`src/rtl/tick_pkg.sv`:
```
// Shared constants and divider helpers for tick_digit_counter and count_digit.
package tick_pkg;
    localparam int DIGIT_W   = 4;
    localparam int RADIX_DEC = 10;
    localparam int RADIX_HEX = 16;

    function automatic int calc_div(input int clk_hz, input int tick_hz);
        return clk_hz / tick_hz;
    endfunction

    // Prescaler counts 0..DIV-1, so clog2(DIV) bits suffice; floor of 1 bit.
    function automatic int calc_pre_w(input int clk_hz, input int tick_hz);
        int div;
        div = calc_div(clk_hz, tick_hz);
        return (div < 2) ? 1 : $clog2(div);
    endfunction
endpackage

```
`src/rtl/count_digit.sv`:
```
// One 4-bit counter digit of modulus RADIX with clamped load and
// combinational carry/borrow out.
module count_digit
    import tick_pkg::*;
#(
    parameter int RADIX = RADIX_HEX
) (
    input  logic               clk,
    input  logic               reset_n,
    input  logic               en,
    input  logic               dir,
    input  logic               cin,
    input  logic               clear,
    input  logic               load,
    input  logic [DIGIT_W-1:0] ld_val,
    output logic [DIGIT_W-1:0] q,
    output logic               cout
);
    localparam logic [DIGIT_W-1:0] MAX_D = DIGIT_W'(RADIX - 1);

    logic               at_limit;
    logic [DIGIT_W-1:0] ld_clamp;

    // Limit is the value that rolls over in the current direction.
    assign at_limit = dir ? (q == MAX_D) : (q == '0);
    assign cout     = at_limit & cin;
    assign ld_clamp = (ld_val > MAX_D) ? MAX_D : ld_val;

    always_ff @(posedge clk or negedge reset_n) begin
        if (!reset_n) begin
            q <= '0;
        end else if (clear) begin
            q <= '0;
        end else if (load) begin
            q <= ld_clamp;
        end else if (en && cin) begin
            if (dir) begin
                q <= (q == MAX_D) ? '0 : q + 1'b1;
            end else begin
                q <= (q == '0) ? MAX_D : q - 1'b1;
            end
        end
    end
endmodule

```
`src/rtl/tick_digit_counter.sv`:
```
// Prescaled multi-digit up/down counter (radix 10 or 16) with clear and load.
// Define TICK_DIGIT_COUNTER_SAT_EN to saturate at the limits instead of wrapping.
module tick_digit_counter
    import tick_pkg::*;
#(
    parameter int CLK_HZ  = 100000000,
    parameter int TICK_HZ = 1,
    parameter int DIGITS  = 4,
    parameter int RADIX   = 16
) (
    input  logic                        clk,
    input  logic                        reset_n,
    input  logic                        run,
    input  logic                        dir,
    input  logic                        clear,
    input  logic                        load,
    input  logic [DIGIT_W*DIGITS-1:0]   load_val,
    output logic [DIGIT_W*DIGITS-1:0]   values,
    output logic                        tick_out,
    output logic                        carry,
    output logic                        running
);
    localparam int DIV   = calc_div(CLK_HZ, TICK_HZ);
    localparam int PRE_W = calc_pre_w(CLK_HZ, TICK_HZ);
    localparam logic [PRE_W-1:0] PRE_LAST = PRE_W'(DIV - 1);

    if (RADIX != RADIX_DEC && RADIX != RADIX_HEX) begin : g_bad_radix
        $error("tick_digit_counter: RADIX must be 10 or 16");
    end
    if (DIV < 2) begin : g_bad_div
        $error("tick_digit_counter: CLK_HZ/TICK_HZ must be at least 2");
    end
    if (DIGITS < 1 || DIGITS > 8) begin : g_bad_digits
        $error("tick_digit_counter: DIGITS must be in 1..8");
    end

    logic [PRE_W-1:0] pre;
    logic             step;
    logic             wrap;
    logic             dig_en;
    logic [DIGITS:0]  chain;

    // run is sampled on the same edge as the terminal count, so a falling
    // run at DIV-1 suppresses the step; clear/load also swallow it.
    assign step     = run & (pre == PRE_LAST) & ~clear & ~load;
    assign chain[0] = 1'b1;
    assign wrap     = chain[DIGITS];

`ifdef TICK_DIGIT_COUNTER_SAT_EN
    assign dig_en = step & ~wrap;
`else
    assign dig_en = step;
`endif

    always_ff @(posedge clk or negedge reset_n) begin
        if (!reset_n) begin
            pre <= '0;
        end else if (clear || load) begin
            pre <= '0;
        end else if (run) begin
            pre <= (pre == PRE_LAST) ? '0 : pre + 1'b1;
        end
    end

    for (genvar i = 0; i < DIGITS; i++) begin : g_digit
        count_digit #(
            .RADIX (RADIX)
        ) u_digit (
            .clk     (clk),
            .reset_n (reset_n),
            .en      (dig_en),
            .dir     (dir),
            .cin     (chain[i]),
            .clear   (clear),
            .load    (load),
            .ld_val  (load_val[i*DIGIT_W +: DIGIT_W]),
            .q       (values[i*DIGIT_W +: DIGIT_W]),
            .cout    (chain[i+1])
        );
    end

    always_ff @(posedge clk or negedge reset_n) begin
        if (!reset_n) begin
            tick_out <= 1'b0;
            carry    <= 1'b0;
            running  <= 1'b0;
        end else begin
            tick_out <= step;
            carry    <= step & wrap;
            running  <= run;
        end
    end
endmodule

```
`config.mk`:
```
export PLATFORM = asap7
export DESIGN_NAME = tick_digit_counter
export DESIGN_NICKNAME = d
export VERILOG_FILES = /design/src/rtl/tick_pkg.sv /design/src/rtl/count_digit.sv /design/src/rtl/tick_digit_counter.sv
export SDC_FILE = /design/constraint.sdc
export NUM_CORES = 1
export LEC_CHECK = 0
export ABC_AREA = 1
export BUFFER_PORTS_ARGS = -buffer_cell BUFx3_ASAP7_75t_R
export CAP_MARGIN = 10
export CELL_PAD_IN_SITES_DETAIL_PLACEMENT = 1
export CELL_PAD_IN_SITES_GLOBAL_PLACEMENT = 2
export CORE_ASPECT_RATIO = 0.75
export CORE_UTILIZATION = 27
export CORNER = WC
export CTS_BUF_LIST = BUFx2_ASAP7_75t_R BUFx4_ASAP7_75t_R BUFx8_ASAP7_75t_R
export CTS_CLUSTER_SIZE = 25
export DETAILED_ROUTE_END_ITERATION = 16
export PLACE_DENSITY = 0.69
export SLEW_MARGIN = 40
export SYNTH_ARGS = -nofsm -noshare
export SYNTH_HDL_FRONTEND = slang
export SYNTH_SLANG_ARGS = --single-unit
```
`constraint.sdc`:
```
# times in ps, capacitances in fF
create_clock -name clk -period 610 [get_ports clk]
set_input_delay 91.5 -clock clk [delete_from_list [all_inputs] [get_ports clk]]
set_output_delay 91.5 -clock clk [all_outputs]
set_load 1 [all_outputs]
```
==> impl_metrics.toml, run 1 <==
[global_routing]
grt-ovfl-total = 0
track_usage_pct = 5.71
grt_max_degree = 34
grt_pass1_vias = 3653
grt_pass1_wl_um = 1830

[critical_path]
critPathKind = "reg2reg"
worstSetupStartpointType = "register"
crit_arrival_ps = 547
r2r_cells = 9
required_ps = 666
endpoint_kind = "register"
crit_fanout = 10
r2r_end = "g_digit[0].u_digit.q[1]"
rrSetupSlack_ps = 118
timing.rr.start = "pre[0]"

[cts]
cts_made_buffers = 5
clk_pin_slew_ps = 39
clockBufferDepth = 2
cts_tree = "done"
cts_setup_buffers = 0
ctsResizeCount = 0
cts.sinks = 46
htreeDepth = 2
cts_root_buf = "BUFx4"
insertion_delay_ps = 83
ctsHoldBuffers = 0

[drt]
wl_m4_um = 55
drc_errors = 0
routed_wl_um = 1150
dr.first_iter.drc_count = 61
num_vias = 3639
vias_per_cell = 6.34
drtAntennaViolNets = 0
wl_m3_um = 518
wl_per_cell_um = 1.99
dr.pass1.iters = 4
route.layer.m2.wl_um = 538

[power_and_ir_drop]
power_density_mw_per_mm2 = 2180
peakVddDrop_uv = 816
power_leakage_nw = 587

[min_path]
holdCritStartpoint = "run"
min_to = "running"
hp-class = "in2reg"
min_path_cells = 1

[synthesis]
syn-cell-area_um2 = 51.8
synth_ff_type = "DFFASRHQNx1"
ys_ff_latch = 46
async_flop_share_pct = 100
ys_seq_area_share_pct = 33.7
synthCells = 405
synth_area_per_cell_um2 = 0.128
ys.warnings.count = 1
synth_cell_types = 38

[floorplan]
die_y_um = 14.0
coreArea_um2 = 189
start_util_pct = 27.4
placementRows = 44
die_w_um = 18.0
die_area_um2 = 252
ios = 41

[finish]
postLayoutCellArea_um2 = 59.8
fin_util_pct = 31.6
nets = 509
drive_above_1_share_pct = 27.0
antenna_cells = 0
layout.cells.non_filler = 574
syn2layout_area_growth_pct = 15.4

[placement]
placed_area_um2 = 58.6
place.gp.congestion = 0.551
port-buffer-count = 40
place_inst = 566
hpwlAfterDp_um = 899

[timing]
drv_slew = 0
finalSetupViolCount = 0
max_freq_mhz = 2030
finalHoldViolCount = 0
worst_pin_slew_ps = 151
setup_tns_ps = 0
relSlewSlack_pct = 52.7
period_minus_slack_ps = 492
fin_skew_ps = 5.64
fin_crit_sh_pct = 80.6
rsz0062_at_grt = "false"

[outcome]
status = "completed"

[run]
cap_violations = 0
==> placed cells by master (no fill, tap or decap), types with 6 or more instances in the layout <==
master,Yosys,layout
TIEHIx1,1,46
NOR2x1,53,53
DFFASRHQNx1,46,46
INVx2,6,6
XOR2x2,12,12
AOI21x1,9,9
AO21x1,16,16
AND2x2,13,13
AND3x1,22,22
BUFx3,5,40
OR3x1,10,10
OA21x2,16,16
OAI21x1,17,17
NAND2x1,49,49
NAND2x2,9,9
INVx1,54,54
NOR2x2,6,6
NOR3x1,10,10
==> cells by family (layout without fill, tap and decap cells) <==
logic type      count (synthesis)  in the layout  share of synthesized area, %
flops                          46             46                          33.7
compound gates                 79             79                          16.6
xor+xnor                       14             14                          4.36
simple gates                  187            187                          36.7
buf+inv                        77            113                          8.27
fa+ha+maj                       1              1                         0.253
other cells                     1             46                        0.0844
==> critical path, stage by stage (launching register included) <==
cell	delay, ps
DFFASRHQNx1	122
NOR2x2	46
NAND2x2	35
NOR2x2	34
NAND2x2	38
NOR2x2	27
AO21x1	43
BUFx2	66
NOR2x1	24
AO21x2	29
==> flip-flops by register name (all words and copies together), names as in the netlist <==
signal and cells:
carry 1, g_digit.u_digit.q 16, pre 27, running 1
tick_out 1
==> layer usage <==
metal / track usage [%] / part of all wire (%) / up-vias
M6: 0 / 0 / 0
M5: 1.34 / 2.8 / 0
M7: 0 / 0 / -
M1: - / - / 1410
M2: 14.6 / 47 / 2079
M3: 10.5 / 45 / 109
M4: 1.47 / 4.8 / 41
==> cell type report <==
type,count,area [µm²]
clock buffers,6,0.685
flip-flops and latches,46,17.4
well taps,88,2.57
multi-input cells,281,30.0
tie cells,46,2.01
inverters,61,2.78
repair buffers,46,4.26
fillers,1094,129
==> worst max-delay path by stage <==
stage / cells past startpoint / endpoint / from
after floorplan: 8 / pre[14] / pre[19]
final: 9 / g_digit[0].u_digit.q[1] / pre[0]
after CTS: 9 / g_digit[0].u_digit.q[1] / pre[0]
after detailed placement: 9 / g_digit[2].u_digit.q[0] / dir
after global routing: 9 / g_digit[0].u_digit.q[3] / pre[21]
after global placement: 9 / g_digit[2].u_digit.q[0] / dir
==> stage by stage <==
stage	hold slack, ps	worst slack (ps)	power [mW]
after global routing	15.8	99.7	0.137
after floorplan	63.3	163	0.0823
after detailed placement	94.9	91.9	0.0938
final	19.3	118	0.131
after CTS	17.8	116	0.132
after global placement	94.2	109	0.0937
==> report_power, final <==
part | total (mW) | leakage [nW] | internal [mW] | switching (mW)
Combinational | 0.0424 | 486 | 0.0208 | 0.0211
Sequential | 0.0507 | 88.9 | 0.0462 | 0.00435
Clock | 0.0376 | 11.6 | 0.0160 | 0.0216
Total | 0.131 | 587 | 0.0830 | 0.0470
==> synth_stat cells (all sizes together) (2+ instances only) <==
cell type | count | share of area (%)
NAND3 | 6 | 2.4
AO32 | 4 | 0.90
OR3 | 10 | 1.7
NAND2 | 58 | 11
AND3 | 22 | 3.7
AO22 | 4 | 1.0
NOR3 | 11 | 3.7
OAI21 | 17 | 3.8
OA21 | 16 | 3.2
OAI22 | 4 | 1.1
AO21 | 21 | 3.7
AND2 | 14 | 2.5
OR4 | 4 | 0.79
NOR2 | 59 | 11
BUF | 16 | 2.9
XNOR2 | 2 | 0.65
XOR2 | 12 | 3.7
INV | 61 | 5.4
OA211 | 4 | 0.90
AOI21 | 9 | 2.0
DFFASRHQN | 46 | 34
No activity file was read; power rests on OpenSTA's default activity.
==> run 2, diff against run 1 <==
ABC_AREA = 0   (was 1)
PLACE_DENSITY = 0.68   (was 0.69)
clock period = 500 ps   (was 610 ps; I/O delays follow)
==> run 2 against run 1 <==
Area after synthesis down 7.8%. Largest cell class unchanged. Core utilization up 2.1 points. First-iteration DRC count up 43%.
==> impl_metrics.toml, run 2 <==
[synthesis]
yosysTopAreaCell = "DFFASRHQNx1"
synth_area_per_cell_um2 = 0.139
synth_ff_type = "DFFASRHQNx1"
syn-cell-area_um2 = 47.8
ys.warnings.count = 1
ys_seq_area_share_pct = 36.5
synth_cell_types = 41
yosysTopAreaCellShare_pct = 36.5
synthCells = 344
ys_ff_latch = 46
async_flop_share_pct = 100
synthTopCellsByArea = "DFFASRHQNx1 37%, OR3x1 5.3%, NAND2x1 5.1%"
synth_top_cells_by_count = "46 x DFFASRHQNx1, 32 x INVx1, 29 x OR3x1, 28 x NAND2x1, 27 x AND2x2"
synth_most_common_cell = "DFFASRHQNx1"

[critical_path]
worstSetupStartpointType = "register"
path_delay_family = "simple AND/OR/NAND/NOR gates"
endpoint_kind = "register"
critPathKind = "reg2reg"
critPathBufInv = 1
critical_path.cell_chain = "OR4x1, OR5x1, OR3x2, BUFx6f, OA211x2, AO211x2"
crit_fanout = 7
slowest_stage = "DFFASRHQNx1"
crit_arrival_ps = 569
required_ps = 584
critPathMaxStageDelay_ps = 105

[timing]
period_minus_slack_ps = 485
finalHoldViolCount = 0
finalSetupViolCount = 0
relSlewSlack_pct = 61.6
max_freq_mhz = 2060
fin_crit_sh_pct = 97.1
whs_ps = 8.23
drv_slew = 0
fin_skew_ps = 5.55
worst_pin_slew_ps = 123
rsz0062_at_grt = "false"

[drt]
wl_per_cell_um = 2.29
num_vias = 3912
drc_errors = 0
dr.pass1.iters = 3
vias_per_cell = 7.22
routed_wl_um = 1240
dr.first_iter.drc_count = 87
drtAntennaViolNets = 0

[floorplan]
placementRows = 42
die_w_um = 17.4
die_y_um = 13.5
coreArea_um2 = 173
start_util_pct = 27.6
ios = 41
die_area_um2 = 235

[placement]
port-buffer-count = 40
place_inst = 526
placed_area_um2 = 56.6
hpwlAfterDp_um = 922
place.gp.congestion = 0.548

[finish]
layout.cells.non_filler = 542
regMostFlops = "pre"
final_cell_mix = "46 x DFFASRHQNx1, 46 x TIEHIx1, 43 x BUFx3"
fillers = 996
antenna_cells = 0
fin_util_pct = 33.7
top_regs = "pre x27, g_digit.u_digit.q x16"
largest_reg_flops = 27
nets = 479
postLayoutCellArea_um2 = 58.4
syn2layout_area_growth_pct = 22.3
drive_above_1_share_pct = 39.1

[run]
cap_violations = 0

[power_and_ir_drop]
peakVddDrop_uv = 1090
power_mw = 0.149
power_leakage_nw = 609
power_density_mw_per_mm2 = 2550

[cts]
cts_root_buf = "BUFx4"
cts.sinks = 46
htreeDepth = 2
insertion_delay_ps = 86
cts_made_buffers = 5
clockBufferDepth = 2
clk_pin_slew_ps = 43
cts_tree = "done"

[min_path]
hp-class = "in2async"

[global_routing]
grt_max_degree = 47
grt_pass1_wl_um = 1880
grt-ovfl-total = 0
grt_pass1_vias = 3479
track_usage_pct = 6.32

[outcome]
status = "completed"
==> run 2: layout make-up <==
class | count | area, µm² | area share, %
multi-input combinational | 245 | 27.2 | 46.6
sequential | 46 | 17.4 | 29.9
timing repair buffer | 81 | 7.13 | 12.2
tap | 84 | 2.45 | 4.19
tie | 46 | 2.01 | 3.44
inverter | 32 | 1.40 | 2.40
clock buffer | 5 | 0.510 | 0.874
clock inverter | 3 | 0.248 | 0.424
==> run 2: worst reg2reg max path, delay by kind of cell (launching register included) <==
kind | cells | stage delay, ps
DFF | 1 | 105
buffers and inverters | 1 | 39
and+or+nand+nor | 3 | 255
AOI/OAI and AO/OA | 2 | 84
==> run 2: repair_timing <==
item                                    4_1_cts  5_1_grt
endpoints found under the hold margin         1       10
hold buffers                                  1        1
gates resized for setup                       0        1
setup buffers                                 0        3
endpoints found under the setup margin        0        6
==> run 2: routing by layer <==
layer / share of wire, % / GRT usage (%) / wire length [µm] / vias up
M1: - / - / - / 1423
M2: 49 / 17.5 / 615 / 2270
M3: 42 / 11.0 / 524 / 186
M4: 6.1 / 1.50 / 76 / 33
M5: 2.2 / 0.885 / 27 / 0
M6: 0 / 0 / 0 / 0
M7: 0 / 0 / 0 / -
==> run 2: path summary, 6_finish.rpt <==
check | start | endpoint | slack [ps] | cells after the start
worst max-delay path | pre[15] | g_digit[1].u_digit.q[0] | 15 | 6
worst min-delay path | reset_n | g_digit[3].u_digit.q[2] | 8 | 2
worst max register to register | pre[15] | g_digit[1].u_digit.q[0] | 15 | 6
worst min register to register | pre[3] | pre[3] | 107 | 2
max in group asynchronous | reset_n | pre[0] | 367 | 4
min in group clk | run | running | 25 | 2
==> run 2: per-stage QoR <==
stage                     TNS, ps  worst slack (ps)
after floorplan             -27.1             -11.5
after detailed placement        0              16.9
final                           0              14.6
after global routing            0              4.83
after global placement          0              15.3
after CTS                       0              9.36
==> run 2: cell families after synthesis <==
group                     Yosys count  share of synthesized area (%)
DFF                                46                           36.5
xor gates and xnor gates           21                           7.05
and+or+nand+nor                   158                           31.6
other                               1                         0.0916
AOI/OAI and AO/OA                  65                           18.1
buffers and inverters              53                           6.62
==> run 2: power by group <==
group / switching [mW] / total, mW / internal, mW
clock network: 0.0307 / 0.0472 / 0.0165
registers: 0.00284 / 0.0566 / 0.0536
logic: 0.0232 / 0.0452 / 0.0215
==> run 3, diff against run 2 <==
RECOVER_POWER = 50   (was default)
==> run 3 against run 2 <==
Final cell count stayed put. Flip-flop and latch count stayed put. Non-clock buffer count stayed put. First-iteration DRC count is 10% lower. Fmax hardly changed. Sequential share of layout area is 0.23 points higher. Combinational power is 2% lower. Largest cell class unchanged.
==> impl_metrics.toml, run 3 (synthesis results as in run 2) <==
[outcome]
status = "completed"

[critical_path]
critPathKind = "reg2reg"
timing.rr.start = "pre[15]"
required_ps = 585
crit_fanout = 7
crit_arrival_ps = 570
endpoint_kind = "register"
r2r_end = "g_digit[1].u_digit.q[0]"
rrSetupSlack_ps = 15
worstSetupStartpointType = "register"
r2r_cells = 6

[timing]
rsz0062_at_grt = "false"
period_minus_slack_ps = 485
fin_crit_sh_pct = 97.1
worst_pin_slew_ps = 155
finalSetupViolCount = 0
drv_slew = 0
setup_tns_ps = 0
finalHoldViolCount = 0
fin_skew_ps = 6.08
max_freq_mhz = 2060
relSlewSlack_pct = 51.6

[placement]
place_inst = 526
hpwlAfterDp_um = 922
port-buffer-count = 40
place.gp.congestion = 0.548

[power_and_ir_drop]
power_leakage_nw = 597
power_density_mw_per_mm2 = 2560
peakVddDrop_uv = 1090

[cts]
cts_root_buf = "BUFx4"
insertion_delay_ps = 87
cts.sinks = 46
htreeDepth = 2
clockBufferDepth = 2
cts_made_buffers = 5
cts_tree = "done"
clk_pin_slew_ps = 43

[global_routing]
grt-ovfl-total = 0
grt_pass1_wl_um = 1880
grt_max_degree = 47
grt_pass1_vias = 3479
track_usage_pct = 6.32

[finish]
regMostFlops = "pre"
antenna_cells = 0
fillers = 1000
top_regs = "pre x27, g_digit.u_digit.q x16"
largest_reg_flops = 27
nets = 479
fin_util_pct = 33.5
layout.cells.non_filler = 542
syn2layout_area_growth_pct = 21.4
final_cell_mix = "46 x DFFASRHQNx1, 46 x TIEHIx1, 39 x BUFx2, 39 x BUFx3, 32 x INVx1"
drive_above_1_share_pct = 39.1

[drt]
vias_per_cell = 7.22
dr.pass1.iters = 4
wl_per_cell_um = 2.29
drc_errors = 0
routed_wl_um = 1240
drtAntennaViolNets = 0
dr.first_iter.drc_count = 78
num_vias = 3914

[floorplan]
coreArea_um2 = 173
die_w_um = 17.4
start_util_pct = 27.6
placementRows = 42
ios = 41
die_y_um = 13.5
die_area_um2 = 235

[min_path]
hp-class = "in2async"

[run]
cap_violations = 0
-- run 3: how the worst max path moves through the flow --
stage | start | endpoint | cells past startpoint
2_1_floorplan | pre[13] | g_digit[2].u_digit.q[2] | 7
3_3_place_gp | pre[15] | g_digit[2].u_digit.q[2] | 5
3_5_place_dp | pre[16] | g_digit[2].u_digit.q[2] | 5
4_1_cts | pre[15] | g_digit[2].u_digit.q[2] | 5
5_1_grt | pre[15] | g_digit[1].u_digit.q[0] | 6
6_report | pre[15] | g_digit[1].u_digit.q[0] | 6
-- run 3: final cells by class --
class                   instances  area [µm²]  area share (%)
clock inverters                 3       0.248           0.428
flip-flops and latches         46        17.4            30.1
multi-input cells             245        27.2            47.0
clock buffers                   5       0.510           0.880
well taps                      84        2.45            4.23
inverters                      32        1.40            2.41
repair buffers                 81        6.69            11.5
tie cells                      46        2.01            3.47
-- run 3: metal layers --
metal | track usage (%) | wire (µm) | vias up
M2 | 17.5 | 618 | 2269
M7 | 0 | 0 | -
M1 | - | - | 1423
M6 | 0 | 0 | 0
M5 | 0.885 | 27 | 0
M3 | 11.0 | 521 | 187
M4 | 1.50 | 73 | 35
-- run 3: worst max-delay path: stages, from the launching register on --
cell	delay, ps
DFFASRHQNx1	106
OR4x1	76
OR5x1	96
OR3x2	83
BUFx6f	37
OA211x2	48
AO211x2	37
-- run 3: what timing repair did --
action / in CTS / in global routing
setup buffers: 0 / 3
hold buffers: 1 / 1
gates resized for setup: 0 / 1
hold endpoints to repair: 1 / 10
endpoints found under the setup margin: 0 / 6
-- run 3: through the flow --
| stage | setup WS [ps] | instance area [µm²] | power (mW) | hold WS (ps) |
|---|---|---|---|---|
| final | 14.5 | 58.0 | 0.149 | 5.03 |
| after global routing | 4.83 | 58.0 | 0.155 | 4.12 |
| after CTS | 9.36 | 57.4 | 0.149 | 19.6 |
| after detailed placement | 16.9 | 56.6 | 0.102 | 95.7 |
| after global placement | 15.3 | 56.4 | 0.102 | 95.2 |
| after floorplan | -11.5 | 49.7 | 0.0886 | 46.8 |
-- run 3: power breakdown --
| part | leakage (nW) | switching [mW] | internal [mW] |
|---|---|---|---|
| sequential | 87.6 | 0.00284 | 0.0536 |
| combinational | 497 | 0.0231 | 0.0207 |
| clock | 12.1 | 0.0312 | 0.0165 |
| total | 597 | 0.0571 | 0.0909 |
